--- src/rtl/line_buffer_scheduler.sv ---
// Four-bank line-buffer controller: primes four rows, then streams 4-row column windows
// while refilling the oldest bank. Optional stall counter port: LB_STALL_COUNT_EN.
module line_buffer_scheduler #(
    parameter  int IMG_W = 512,
    parameter  int IMG_H = 512,
    localparam int CW    = $clog2(IMG_W)
) (
    input  logic          CLK,
    input  logic          rst,
    input  logic          start,
    input  logic          in_valid,
    output logic          in_ready,
    output logic          bram_we,
    output logic [CW+1:0] bram_waddr,
    output logic          bram_re,
    output logic [CW-1:0] bram_rcol,
    output logic [1:0]    rot_sel,
    output logic          out_valid,
    input  logic          out_ready,
    output logic          busy,
    output logic          done
`ifdef LB_STALL_COUNT_EN
    ,
    output logic [15:0]   stall_cnt
`endif
);

    localparam int RW = $clog2(IMG_H + 1);
    localparam logic [CW-1:0] COL_LAST    = CW'(IMG_W - 1);
    localparam logic [RW-1:0] ROW_LAST    = RW'(IMG_H - 1);
    localparam logic [RW-1:0] ROWS_PRIMED = RW'(4);

    typedef enum logic [2:0] {
        S_IDLE,
        S_PRIME,
        S_STREAM,
        S_DRAIN,
        S_DONE
    } state_t;

    state_t        state_q, state_d;
    logic [CW-1:0] wcol_q, wcol_d;
    logic [1:0]    wbank_q, wbank_d;
    logic [CW-1:0] rcol_q, rcol_d;
    logic [1:0]    rot_sel_q, rot_sel_d;
    logic [RW-1:0] row_cnt_q, row_cnt_d;
    logic          out_valid_q, out_valid_d;
    logic          busy_q, busy_d;
    logic          done_q, done_d;

    logic slot_free;
    logic fire;
    logic accept;

    // The output register can take a new column when empty or being consumed this cycle.
    assign slot_free = !out_valid_q || out_ready;

    // Enables are decoded from registered state and the same-cycle handshakes, so an
    // asserted rst suppresses any BRAM access already in the cycle it is applied.
    always_comb begin
        fire     = 1'b0;
        in_ready = 1'b0;
        if (!rst) begin
            case (state_q)
                S_PRIME: in_ready = 1'b1;
                S_STREAM: begin
                    fire     = slot_free && in_valid;
                    in_ready = fire;
                end
                S_DRAIN: fire = slot_free;
                default: begin
                    fire     = 1'b0;
                    in_ready = 1'b0;
                end
            endcase
        end
    end

    assign accept     = in_valid && in_ready;
    assign bram_we    = accept;
    assign bram_re    = fire;
    assign bram_waddr = (state_q == S_PRIME) ? {wbank_q, wcol_q} : {rot_sel_q, rcol_q};
    assign bram_rcol  = rcol_q;
    assign rot_sel    = rot_sel_q;
    assign out_valid  = out_valid_q;
    assign busy       = busy_q;
    assign done       = done_q;

    always_comb begin
        state_d   = state_q;
        wcol_d    = wcol_q;
        wbank_d   = wbank_q;
        rcol_d    = rcol_q;
        rot_sel_d = rot_sel_q;
        row_cnt_d = row_cnt_q;
        done_d    = 1'b0;

        case (state_q)
            S_IDLE: begin
                wcol_d    = '0;
                wbank_d   = '0;
                rcol_d    = '0;
                rot_sel_d = '0;
                row_cnt_d = '0;
                if (start) begin
                    state_d = S_PRIME;
                end
            end
            S_PRIME: begin
                if (accept) begin
                    wcol_d = wcol_q + CW'(1);
                    if (wcol_q == COL_LAST) begin
                        wbank_d = wbank_q + 2'd1;
                        if (wbank_q == 2'd3) begin
                            state_d   = S_STREAM;
                            row_cnt_d = ROWS_PRIMED;
                        end
                    end
                end
            end
            S_STREAM: begin
                // Incoming pixel overwrites the oldest row at the column being read out.
                if (fire) begin
                    rcol_d = rcol_q + CW'(1);
                    if (rcol_q == COL_LAST) begin
                        rot_sel_d = rot_sel_q + 2'd1;
                        row_cnt_d = row_cnt_q + RW'(1);
                        if (row_cnt_q == ROW_LAST) begin
                            state_d = S_DRAIN;
                        end
                    end
                end
            end
            S_DRAIN: begin
                if (fire) begin
                    rcol_d = rcol_q + CW'(1);
                    if (rcol_q == COL_LAST) begin
                        state_d = S_DONE;
                    end
                end
            end
            S_DONE: begin
                // Wait for the last column to leave before signalling completion.
                if (slot_free) begin
                    state_d   = S_IDLE;
                    done_d    = 1'b1;
                    wcol_d    = '0;
                    wbank_d   = '0;
                    rcol_d    = '0;
                    rot_sel_d = '0;
                    row_cnt_d = '0;
                end
            end
            default: state_d = S_IDLE;
        endcase

        out_valid_d = fire ? 1'b1 : (out_ready ? 1'b0 : out_valid_q);
        busy_d      = (state_d != S_IDLE);
    end

    always_ff @(posedge CLK) begin
        if (rst) begin
            state_q     <= S_IDLE;
            wcol_q      <= '0;
            wbank_q     <= '0;
            rcol_q      <= '0;
            rot_sel_q   <= '0;
            row_cnt_q   <= '0;
            out_valid_q <= 1'b0;
            busy_q      <= 1'b0;
            done_q      <= 1'b0;
        end else begin
            state_q     <= state_d;
            wcol_q      <= wcol_d;
            wbank_q     <= wbank_d;
            rcol_q      <= rcol_d;
            rot_sel_q   <= rot_sel_d;
            row_cnt_q   <= row_cnt_d;
            out_valid_q <= out_valid_d;
            busy_q      <= busy_d;
            done_q      <= done_d;
        end
    end

`ifdef LB_STALL_COUNT_EN
    logic [15:0] stall_cnt_q, stall_cnt_d;

    always_comb begin
        stall_cnt_d = stall_cnt_q;
        if (state_q == S_IDLE && start) begin
            stall_cnt_d = '0;
        end else if ((state_q == S_STREAM || state_q == S_DRAIN) && out_valid_q && !out_ready
                     && stall_cnt_q != 16'hFFFF) begin
            stall_cnt_d = stall_cnt_q + 16'd1;
        end
    end

    always_ff @(posedge CLK) begin
        if (rst) begin
            stall_cnt_q <= '0;
        end else begin
            stall_cnt_q <= stall_cnt_d;
        end
    end

    assign stall_cnt = stall_cnt_q;
`endif

endmodule

--- config.mk ---
export PLATFORM = ihp-sg13g2
export DESIGN_NAME = line_buffer_scheduler
export DESIGN_NICKNAME = d
export VERILOG_FILES = /design/src/rtl/line_buffer_scheduler.sv
export SDC_FILE = /design/constraint.sdc
export NUM_CORES = 1
export LEC_CHECK = 0
export BUFFER_PORTS_ARGS = -buffer_cell sg13g2_buf_2
export CAP_MARGIN = 25
export CORE_ASPECT_RATIO = 2
export CORE_MARGIN = 20
export CORE_UTILIZATION = 55
export DETAILED_ROUTE_END_ITERATION = 10
export GPL_ROUTABILITY_DRIVEN = 1
export PLACE_DENSITY_LB_ADDON = 0.1
export SETUP_SLACK_MARGIN = 0.5
export SLEW_MARGIN = 20
export SYNTH_ARGS = -nofsm -noshare
export SYNTH_HDL_FRONTEND = slang
export SYNTH_SLANG_ARGS = --single-unit
--- constraint.sdc ---
create_clock -name CLK -period 1.4 [get_ports CLK]
set_input_delay 0.35 -clock CLK [delete_from_list [all_inputs] [get_ports CLK]]
set_output_delay 0.35 -clock CLK [all_outputs]
set_load 0.01 [all_outputs]
==> summary.md, run 1 <==
| Metric | Value |
|---|---|
| Setup CP Type | `reg -> out` |
| Most frequent cells in the layout | `60 x buf_1, 40 x buf_2, 38 x tiehi` |
| Slowest cell delay on critical path | `roughly 220 ps` |
| Clk buf depth | `2` |
| Hold Crit Start | `wcol_q[8]$_SDFFE_PP0P_` |
| Post-synthesis mux area share | `0.03551` |
| Diode count | `0` |
| Area delta synth->final | `42.64%` |
| Worst slew margin | `0.8705` |
| Fmax | `0.6888 GHz` |
| Register bit total from synthesis | `38` |
| Die Y | `169.3 µm` |
| Final clock period utilization by the worst path | `1.037` |
| Initial Util | `0.5733` |
| Number of DRC markers in iteration 0 | `322` |
| Pre-Repair DR Iteration Count | `5` |
| ANT nets after route | `0` |
| Worst path required time | `1050 ps` |
| Final setup margin | `-51.73 ps` |
| Post-synthesis simple-gate area fraction | `0.3180` |
| Vias in the first global route | `2785` |
| GRT Overall Usage | `0.09893` |
| Routed WL per cell | `25.67 µm` |
| Cell area after layout | `6561 µm²` |
| Cts bufs inserted | `9` |
| Hold Slack | `around 340 ps` |
| Synth warn | `1` |
| HPWL Detailed | `8226 µm` |
| Crit path DAT | `1100 ps` |
| DR vias/cell | `6.358` |
| Fin cells | `around 480` |
| Leading cell type in the layout, fill and taps excluded | `buf_1` |
| Initial antenna violation count | `0` |
| Peak supply drop | `between 4 and 5 mV` |
| Outcome | `finished, violations left` |
| CP Capture Type | `output port` |
| Final Util | `0.8177` |
| H-tree depth | `3` |
| CP max FO | `8` |
| Total Power | `2.254 mW` |
| Nets@finish | `483` |
| Clk Latency, worst-skew pair | `230 ps` |
| Synth Cell Area | `around 4600 µm²` |
| Row count | `33` |
| Compound-Gate Fraction of Synth Area | `0.1786` |
| Min Tclk post-route | `roughly 1500 ps` |
| Final wirelength | `between 10000 and 15000 µm` |
| Routed vias | `approximately 3.1k` |
| I/O Buffers | `32` |
| Largest cells by area after synthesis | `dfrbpq_1 40%, a21oi_1 7.1%, o21ai_1 6.5%` |
| Crit start category | `flip-flop` |
| Critical path's slowest cell | `dfrbpq_2` |
| Xor/xnor cell area share of the yosys netlist | `0` |
| DIE WIDTH | `around 100 µm` |
| WHS Endpoint | `wcol_q[8]$_SDFFE_PP0P_` |
| Final Setup Violations | `14` |
| Setup TNS | `-383.0 ps` |
| WP buf/inv | `2` |
| GRT overflow | `0` |
| Reg-to-reg startpoint | `state_q[1]$_SDFF_PP0_` |
| Synth top area share | `0.4048` |
| Post-Place Worst Slack | `-31.19 ps` |
| Top Family by Delay on Critical Path | `simple AND/OR/NAND/NOR gates` |
| Hold Path Depth | `2` |
| Synth unique cells | `31` |
| Largest area contributor in the synthesized netlist | `dfrbpq_1` |
| RR Endpoint | `row_cnt_q[2]$_SDFFE_PP0P_` |
| CTS clock-pin slew for the worst setup and hold paths | `50 ps` |
| Syn Inst Count | `about 320` |
| # IOs | `33` |
| Placeable core area | `8023 µm²` |
| Max-fanout violation count | `0` |
| Post-Syn Area per Cell | `14.24 µm²` |
| Clock Skews | `11.31 ps` |
| Reg2Reg Setup Slack | `-40 ps` |
| Ordered cell list for the critical path | `nand2b_2 > nor2_2 > buf_8 > mux2_1 > buf_2` |
| Ratio of cells with drive above 1 in the final layout | `0.2857` |
| Failing checks | `negative setup slack` |
| Cell depth of the worst flop-to-flop path | `13` |
| Root Driver | `buf_4` |
| Post-Place Cells | `between 400 and 500` |
| Well Taps | `0` |
| Slew at the pin with the worst max-slew slack | `324.8 ps` |
| Fill cells | `316` |
| First-pass GRT wire length | `18860 µm` |
| Post-synthesis sequential area ratio | `0.4048` |
| Largest net degree at the start of global routing | `9` |
| Area of the die | `around 18000 µm²` |
| CTS tree | `done` |
| MaxCap Viol Count | `0` |
| Main combinational cell family by area after synthesis | `simple AND/OR/NAND/NOR gates` |
| Final hold violations | `0` |
| PD cells | `343.6 nW/µm²` |
| Leakage | `between 100 and 150 nW` |
| Gpl congestion | `0.4886` |
| WP depth | `5` |
| RSZ-0062 raised after global routing | `true` |
| # DRC | `0` |
| Hold Path Class | `reg -> reg` |
| # clock sinks | `38` |
| Slew Limit Fails | `0` |
| Placed inst area | `between 5000 and 6000 µm²` |
## per-layer routing
layer	GRT usage	routed length, µm	up-vias
Metal5	0	53	-
Metal1	-	-	1471
Metal3	0.1087	3947	251
Metal2	0.3044	6716	1337
Metal4	0.01085	1681	12
## what timing repair did
action | 4_1_cts | 5_1_grt
hold buffers | 0 | 0
pin swaps | 31 | 9
setup buffers | 42 | 4
resized for setup | 67 | 24
endpoints found under the setup margin | 60 | 63
## power by group
part	switching, mW	total, mW	internal, mW
sequential	0.00906	1.49	1.48
clock	0.277	0.557	0.280
combinational	0.118	0.209	0.0912
total	0.404	2.25	1.85
## kinds of logic after synthesis
family,count (synthesis)
other,1
DFF,38
muxes,9
buffers and inverters,36
AOI/OAI and AO/OA,85
and+or+nand+nor,154
## sequential cells by signal, summed over array words and instances, names as in the netlist
name       count
wbank_q        2
row_cnt_q     10
wcol_q         9
rot_sel        2
done           1
out_valid      1
busy           1
state_q        3
bram_rcol      9
## area by class of cell
cell class / count / area, µm² / area share
clock buffer: 14 / 166.9 / 0.02544
clock inverter: 2 / 10.89 / 0.001659
multi-input combinational: 248 / 2627 / 0.4004
sequential: 38 / 1892 / 0.2884
tie: 38 / 275.8 / 0.04204
timing repair buffer: 124 / 1468 / 0.2237
inverter: 19 / 119.8 / 0.01825
## worst register-to-register path, stage by stage (launching register included)
cell and delay, ps:
dfrbpq_2 220, nand2b_2 130, buf_1 80, buf_1 60
buf_1 60, buf_1 70, buf_1 70, buf_1 70
buf_1 70, buf_1 70, nor3_2 80, a21o_1 120
nand2_1 70, a221oi_1 130
## synthesized netlist by cell type
library cell  instances
dfrbpq_1             38
mux2_1                9
nand2_1              37
nand3b_1              5
nor3_1               12
or3_1                 4
inv_4                 1
nor4_1                4
nor2b_1               5
buf_4                 1
a221oi_1              4
a21oi_1              36
a22oi_1               8
nand4_1              14
nor4_2                2
buf_2                 6
nand2b_2              2
buf_8                 2
and4_1                3
o21ai_1              33
nor3_2                3
buf_1                 8
and3_1                1
and2_1               11
tiehi                 1
inv_1                18
or4_1                 5
nand3_1              18
nor2_1               21
a21o_1                4
nand2b_1              7
## worst max path at each step
stage | from | endpoint | slack, ps
floorplan | out_ready | row_cnt_q[1]$_SDFFE_PP0P_ | 200
global placement | out_ready | row_cnt_q[5]$_SDFFE_PP0P_ | -20
detailed placement | out_ready | row_cnt_q[6]$_SDFFE_PP0P_ | -30
CTS | state_q[1]$_SDFF_PP0_ | bram_waddr[2] | 7
global route | state_q[0]$_SDFF_PP0_ | bram_waddr[7] | -130
finish | state_q[1]$_SDFF_PP0_ | bram_waddr[1] | -50
Power figures use the tool's default switching activity.
==> run 2, diff against run 1 <==
Settings changed: CELL_PAD_IN_SITES_DETAIL_PLACEMENT set to 1, CELL_PAD_IN_SITES_GLOBAL_PLACEMENT set to 1, CORE_MARGIN 20 to unset, CORE_UTILIZATION 55 to 46.
Clock period 1.4 ns to 1.6 ns, I/O delays scaled along.
==> run 2 against run 1 <==
- the flow now finishes without violations
- cell count is 1.9% higher
- hold slack better by 1.2 ps
- combinational power is 6% lower
- via count is 11% higher
- global-route usage is 0.74 points higher
- critical endpoint is now row_cnt_q[2]$_SDFFE_PP0P_
==> summary.md, run 2 (synthesis results as in run 1) <==
| Metric | Value |
|---|---|
| Hold Slack | `337.1 ps (was 335.9 ps)` |
| CP max FO | `2 (was 8)` |
| Vias in the first global route | `2882 (was 2785)` |
| Initial antenna violation count | `0 (unchanged)` |
| Gpl congestion | `0.4710 (was 0.4886)` |
| CTS tree | `done (unchanged)` |
| Pint | `1.831 mW (was 1.850 mW)` |
| Worst slew margin | `0.8439 (was 0.8705)` |
| RSZ-0062 raised after global routing | `true (unchanged)` |
| Final hold violations | `0 (unchanged)` |
| Clock share of power | `0.335 (was 0.247)` |
| Final wirelength | `17320 µm (was 12400 µm)` |
| Min Tclk post-route | `1515 ps` |
| Root Driver | `buf_8 (was buf_4)` |
| Clk buf depth | `2 (unchanged)` |
| Routed vias | `3403 (was 3071)` |
| Biggest register | `row_cnt_q (unchanged)` |
| Slew at the pin with the worst max-slew slack | `391.4 ps (was 324.8 ps)` |
| Slew Limit Fails | `0 (unchanged)` |
| DIE WIDTH | `105.7 µm (was 104.7 µm)` |
| First-pass GRT wire length | `21090 µm (was 18860 µm)` |
| HPWL Detailed | `9035 µm (was 8226 µm)` |
| CTS clock-pin slew for the worst setup and hold paths | `40 ps (was 50 ps)` |
| WHS Endpoint | `wcol_q[6]$_SDFFE_PP0P_ (was wcol_q[8]$_SDFFE_PP0P_)` |
| Number of DRC markers in iteration 0 | `336 (was 322)` |
| Peak supply drop | `2.314 mV (was 4.860 mV)` |
| Fmax | `0.6600 GHz` |
| H-tree depth | `3 (unchanged)` |
| Placeable core area | `9801 µm² (was 8023 µm²)` |
| Routed wl Metal4 | `2386 µm (was 1681 µm)` |
| GRT overflow | `0 (unchanged)` |
| Hold Path Class | `reg -> reg (unchanged)` |
| Nets@finish | `492 (was 483)` |
| Diode count | `0 (unchanged)` |
| Setup CP Type | `reg -> reg (was reg -> out)` |
| ANT nets after route | `0 (unchanged)` |
| Initial Util | `0.4693 (was 0.5733)` |
| Area of the die | `18650 µm² (was 17720 µm²)` |
| Metal3 Use GR | `0.1120 (was 0.1087)` |
| Clock Skews | `12.58 ps (was 11.31 ps)` |
| Well Taps | `0 (unchanged)` |
| Combinational group share of total power | `0.087 (was 0.093)` |
| Max FFs per register | `10 (unchanged)` |
| GRT Overall Usage | `0.1063 (was 0.09893)` |
| Leakage | `173.2 nW (was 144.2 nW)` |
| # IOs | `33 (unchanged)` |
| Outcome | `complete, no violations (was finished, violations left)` |
| Max-fanout violation count | `0 (unchanged)` |
| Leading cell type in the layout, fill and taps excluded | `buf_1 (unchanged)` |
| GRT Metal4 Usage | `0.01270 (was 0.01085)` |
| CP Capture Type | `flip-flop (was output port)` |
| DR vias/cell | `6.917 (was 6.358)` |
| Crit path DAT | `1540 ps (was 1100 ps)` |
| NetSw | `432.2 µW (was 404.1 µW)` |
| Hold_buf cts | `0 (unchanged)` |
| Ratio of cells with drive above 1 in the final layout | `0.3313 (was 0.2857)` |
| Row count | `37 (was 33)` |
| Pre-Repair DR Iteration Count | `4 (was 5)` |
| # DRC | `0 (unchanged)` |
| MaxCap Viol Count | `0 (unchanged)` |
| Metal3 WL | `5305 µm (was 3947 µm)` |
| Final clock period utilization by the worst path | `0.9470` |
| Crit start category | `flip-flop (unchanged)` |
| Clk Latency, worst-skew pair | `190 ps (was 230 ps)` |
| Most frequent cells in the layout | `62 x buf_1, 48 x buf_2, 38 x tiehi (was 60 x buf_1, 40 x buf_2, 38 x tiehi)` |
| Sw frac | `0.1909 (was 0.1793)` |
| Hold Path Depth | `2 (unchanged)` |
| Hold Crit Start | `wcol_q[6]$_SDFFE_PP0P_ (was wcol_q[8]$_SDFFE_PP0P_)` |
| Wire length on Metal2 | `9628 µm (was 6716 µm)` |
| Final Setup Violations | `0 (was 14)` |
| Sequential share of power | `0.578 (was 0.660)` |
| Cell depth of the worst flop-to-flop path | `13 (unchanged)` |
| Reg2Reg Setup Slack | `80 ps (was -40 ps)` |
| PD cells | `330.7 nW/µm² (was 343.6 nW/µm²)` |
| GRT Max-Usage Layer | `Metal2 (unchanged)` |
| Worst path required time | `1620 ps (was 1050 ps)` |
| Area delta synth->final | `48.84% (was 42.64%)` |
| Routed WL per cell | `35.21 µm (was 25.67 µm)` |
| GR Layer Usage Metal2 | `0.3257 (was 0.3044)` |
| # clock sinks | `38 (unchanged)` |
| Largest net degree at the start of global routing | `9 (unchanged)` |
| Die Y | `176.4 µm (was 169.3 µm)` |
| Total Power | `2.264 mW (was 2.254 mW)` |
| Cts bufs inserted | `9 (unchanged)` |
| RR Endpoint | `row_cnt_q[2]$_SDFFE_PP0P_ (unchanged)` |
| Reg-to-reg startpoint | `state_q[1]$_SDFF_PP0_ (unchanged)` |
| I/O Buffers | `32 (unchanged)` |
==> run 2: cell types whose count changed in the layout (fill, tap and decap cells not counted), moves of 2 or more <==
cell	previous run	this run
buf_2	40	48
nand2_1	29	22
nand2_2	8	15
nor2_1	17	11
nor2_2	4	10
buf_16	1	6
buf_4	9	4
a21oi_1	30	27
a21oi_2	6	9
buf_1	60	62
==> run 2: timing repair <==
action | in CTS | in global routing
endpoints found under the hold margin | 0 | 0
gates resized for setup | 64 | 57
pin swaps | 24 | 50
endpoints found under the setup margin | 49 | 50
setup buffers | 38 | 31
==> run 2: worst max-delay path by stage <==
stage	from	to	slack (ps)
global placement	out_ready	row_cnt_q[7]$_SDFFE_PP0P_	120
global route	state_q[1]$_SDFF_PP0_	row_cnt_q[2]$_SDFFE_PP0P_	-20
detailed placement	out_ready	bram_re	130
finish	state_q[1]$_SDFF_PP0_	row_cnt_q[2]$_SDFFE_PP0P_	80
CTS	state_q[1]$_SDFF_PP0_	bram_waddr[1]	230
floorplan	out_ready	row_cnt_q[1]$_SDFFE_PP0P_	350
==> run 2: metrics by stage <==
step                setup WS (ps)  TNS [ps]  utilization  instances  area [µm²]
global route               -16.56    -16.56       0.6984        492        6846
finish                      84.86         0       0.6984        492        6846
detailed placement          126.6         0       0.5450        407        5342
floorplan                   352.8         0            -        360        5082
CTS                         228.1         0       0.6362        461        6236
global placement            120.7         0       0.5450        407        5342
==> run 2: final cells by class <==
cell class                      instances  area (µm²)
Sequential cell                        38        1894
Clock buffer                           14       248.6
Clock inverter                          2       10.89
Fill cell                             670        2956
Inverter                               19       117.9
Timing Repair Buffer                  133        1604
Tie cell                               38       275.8
Multi-Input combinational cell        248        2694
==> run 2: metal layers <==
layer / part of all wire / vias up
Metal2: 0.56 / 1643
Metal3: 0.31 / 278
Metal5: 0.00012 / -
Metal1: - / 1480
Metal4: 0.14 / 2
==> run 2: worst max-delay path, cell delays in order, from the launching register on <==
cell	delay, ps
dfrbpq_2	210
nand2b_2	120
buf_1	90
buf_1	70
buf_2	70
buf_1	60
buf_1	60
buf_1	70
buf_1	70
buf_2	70
nor3_2	90
a21o_1	110
nand2_2	70
a221oi_1	180
==> run 2: power by group through the flow <==
stage	registers [mW]	logic, mW	clock network, mW
global route	1.31	0.211	0.798
detailed placement	1.32	0.117	0
floorplan	1.31	0.103	0
global placement	1.32	0.115	0
finish	1.31	0.197	0.759
CTS	1.31	0.149	0.745
==> run 3, diff against run 2 <==
Settings changed: MAX_ROUTING_LAYER set to Metal4.
==> run 3 against run 2 <==
- count of clock-buffer cells in the layout unchanged
- global-route usage increased by 4.1 points
- design area increased by 0.19%
- power decreased by 0.26%
- combinational power about the same
- utilization increased by 0.13 points
- cell count increased by 0.20%
- critical path type unchanged
- largest power group unchanged
- highest routed layer is now Metal4
- register-to-register slack got worse by 70 ps
- flip-flop and latch count unchanged
- die area unchanged
==> summary.md, run 3 (synthesis results as in run 1) <==
| Metric | Value |
|---|---|
| Final wirelength | `16430 µm (was 17320 µm)` |
| Slew at the pin with the worst max-slew slack | `378.2 ps (was 391.4 ps)` |
| Worst path required time | `1610 ps (was 1620 ps)` |
| Final Setup Violations | `0 (unchanged)` |
| CP max FO | `2 (unchanged)` |
| Well Taps | `0 (unchanged)` |
| Peak supply drop | `5.360 mV (was 2.314 mV)` |
| Outcome | `complete, no violations (unchanged)` |
| Initial Util | `0.4693 (unchanged)` |
| DIE WIDTH | `105.7 µm (unchanged)` |
| Vias in the first global route | `2895 (was 2882)` |
| H-tree depth | `3 (unchanged)` |
| Initial antenna violation count | `0 (unchanged)` |
| Diode count | `0 (unchanged)` |
| CP Capture Type | `flip-flop (unchanged)` |
| # IOs | `33 (unchanged)` |
| Row count | `37 (unchanged)` |
| Crit path DAT | `1600 ps (was 1540 ps)` |
| Ratio of cells with drive above 1 in the final layout | `0.3306 (was 0.3313)` |
| I/O Buffers | `32 (unchanged)` |
| GRT Overall Usage | `0.1469 (was 0.1063)` |
| Nets@finish | `493 (was 492)` |
| Cts bufs inserted | `9 (unchanged)` |
| Pre-Repair DR Iteration Count | `5 (was 4)` |
| Sequential share of power | `0.579 (was 0.578)` |
| DR vias/cell | `6.732 (was 6.917)` |
| Clock share of power | `0.334 (was 0.335)` |
| Area delta synth->final | `49.11% (was 48.84%)` |
| Final clock period utilization by the worst path | `0.9938 (was 0.9470)` |
| GRT overflow | `0 (unchanged)` |
| Number of DRC markers in iteration 0 | `257 (was 336)` |
| ANT nets after route | `0 (unchanged)` |
| Root Driver | `buf_8 (unchanged)` |
| Post-Place Cells | `407 (unchanged)` |
| MaxCap Viol Count | `0 (unchanged)` |
| Area of the die | `18650 µm² (unchanged)` |
| Max FFs per register | `10 (unchanged)` |
| Sw frac | `0.1885 (was 0.1909)` |
| Hold Path Class | `reg -> reg (unchanged)` |
| # clock sinks | `38 (unchanged)` |
| Max-fanout violation count | `0 (unchanged)` |
| Slew Limit Fails | `0 (unchanged)` |
| Clock Skews | `9.288 ps (was 12.58 ps)` |
| CTS clock-pin slew for the worst setup and hold paths | `30 ps (was 40 ps)` |
| Hold_buf cts | `0 (unchanged)` |
| Fin cells | `493 (was 492)` |
| Clk Latency, worst-skew pair | `180 ps (was 190 ps)` |
| Setup CP Type | `reg -> reg (unchanged)` |
| Combinational group share of total power | `0.086 (was 0.087)` |
| CTS tree | `done (unchanged)` |
| Leading cell type in the layout, fill and taps excluded | `buf_1 (unchanged)` |
| Worst slew margin | `0.8491 (was 0.8439)` |
| Die Y | `176.4 µm (unchanged)` |
| Fmax | `0.6289 GHz (was 0.6600 GHz)` |
| Most frequent cells in the layout | `64 x buf_1, 46 x buf_2, 38 x tiehi (was 62 x buf_1, 48 x buf_2, 38 x tiehi)` |
| Final Util | `0.6997 (was 0.6984)` |
| Min Tclk post-route | `1590 ps (was 1515 ps)` |
| # DRC | `0 (unchanged)` |
| Placeable core area | `9801 µm² (unchanged)` |
| HPWL Detailed | `9035 µm (unchanged)` |
| First-pass GRT wire length | `21110 µm (was 21090 µm)` |
| Largest net degree at the start of global routing | `9 (unchanged)` |
| Gpl congestion | `0.5813 (was 0.4710)` |
| NetSw | `425.7 µW (was 432.2 µW)` |
| Leakage | `174.2 nW (was 173.2 nW)` |
| Pint | `1.832 mW (was 1.831 mW)` |
| Biggest register | `row_cnt_q (unchanged)` |
| Final hold violations | `0 (unchanged)` |
| Crit start category | `flip-flop (unchanged)` |
| Clk buf depth | `2 (unchanged)` |
| RSZ-0062 raised after global routing | `true (unchanged)` |
| Routed WL per cell | `33.32 µm (was 35.21 µm)` |
| PD cells | `329.2 nW/µm² (was 330.7 nW/µm²)` |
| Routed vias | `3319 (was 3403)` |
## run 3: cell types whose count changed in the layout (fill, tap and decap cells not counted), sizes merged
cell,previous run,this run
buf,147,148
## run 3: worst paths after layout
kind | startpoint | endpoint | slack, ps | depth (start not counted)
worst min-delay path | wcol_q[0]$_SDFFE_PP0P_ | wcol_q[0]$_SDFFE_PP0P_ | 340 | 2
worst min register to register | wcol_q[0]$_SDFFE_PP0P_ | wcol_q[0]$_SDFFE_PP0P_ | 340 | 2
worst max register to register | state_q[1]$_SDFF_PP0_ | row_cnt_q[2]$_SDFFE_PP0P_ | 10 | 13
worst max-delay path | state_q[1]$_SDFF_PP0_ | row_cnt_q[2]$_SDFFE_PP0P_ | 10 | 13
## run 3: worst max-delay path, cell delays in order (launching register included)
cell and delay (ps):
dfrbpq_2 200, nand2b_2 120, buf_1 80, buf_1 60, buf_2 70, buf_1 60
buf_1 70, buf_1 80, buf_1 80, buf_2 80, nor3_2 110, a21o_1 120
nand2_2 70, a221oi_1 200
## run 3: power groups by stage
stage / Sequential [mW] / Combinational [mW] / Clock [mW]
after floorplan: 1.31 / 0.103 / 0
final: 1.31 / 0.195 / 0.755
after detailed placement: 1.32 / 0.117 / 0
after global routing: 1.31 / 0.207 / 0.790
after global placement: 1.32 / 0.115 / 0
after CTS: 1.31 / 0.149 / 0.745
## run 3: per-layer routing
layer,track usage,wire [µm]
Metal5,-,0
Metal2,0.3239,9321
Metal3,0.1132,5012
Metal4,0.01270,2094
## run 3: area by class of cell
| class | instances | area, µm² |
|---|---|---|
| clock buffer | 14 | 248.6 |
| clock inverter | 2 | 10.89 |
| multi-input combinational | 248 | 2696 |
| sequential | 38 | 1894 |
| timing repair buffer | 134 | 1615 |
| tie | 38 | 275.8 |
| inverter | 19 | 117.9 |
| fill | 658 | 2943 |
## run 3: timing repair
| item | 4_1_cts | 5_1_grt |
|---|---|---|
| resized for setup | 64 | 59 |
| endpoints found under the setup margin | 49 | 50 |
| pin swaps | 24 | 49 |
| setup buffers | 38 | 32 |
## run 3: through the flow
| stage | setup slack [ps] | hold WS [ps] | power, mW | cell area [µm²] | TNS [ps] |
|---|---|---|---|---|---|
| 6_report | 9.909 | 339.2 | 2.258 | 6858 | 0 |
| 5_1_grt | -97.27 | 332.6 | 2.306 | 6858 | -97.27 |
| 4_1_cts | 228.1 | 331.9 | 2.199 | 6236 | 0 |
| 3_5_place_dp | 126.6 | 325.0 | 1.434 | 5342 | 0 |
| 3_3_place_gp | 120.7 | 317.7 | 1.431 | 5342 | 0 |
| 2_1_floorplan | 352.8 | 286.0 | 1.416 | 5082 | 0 |
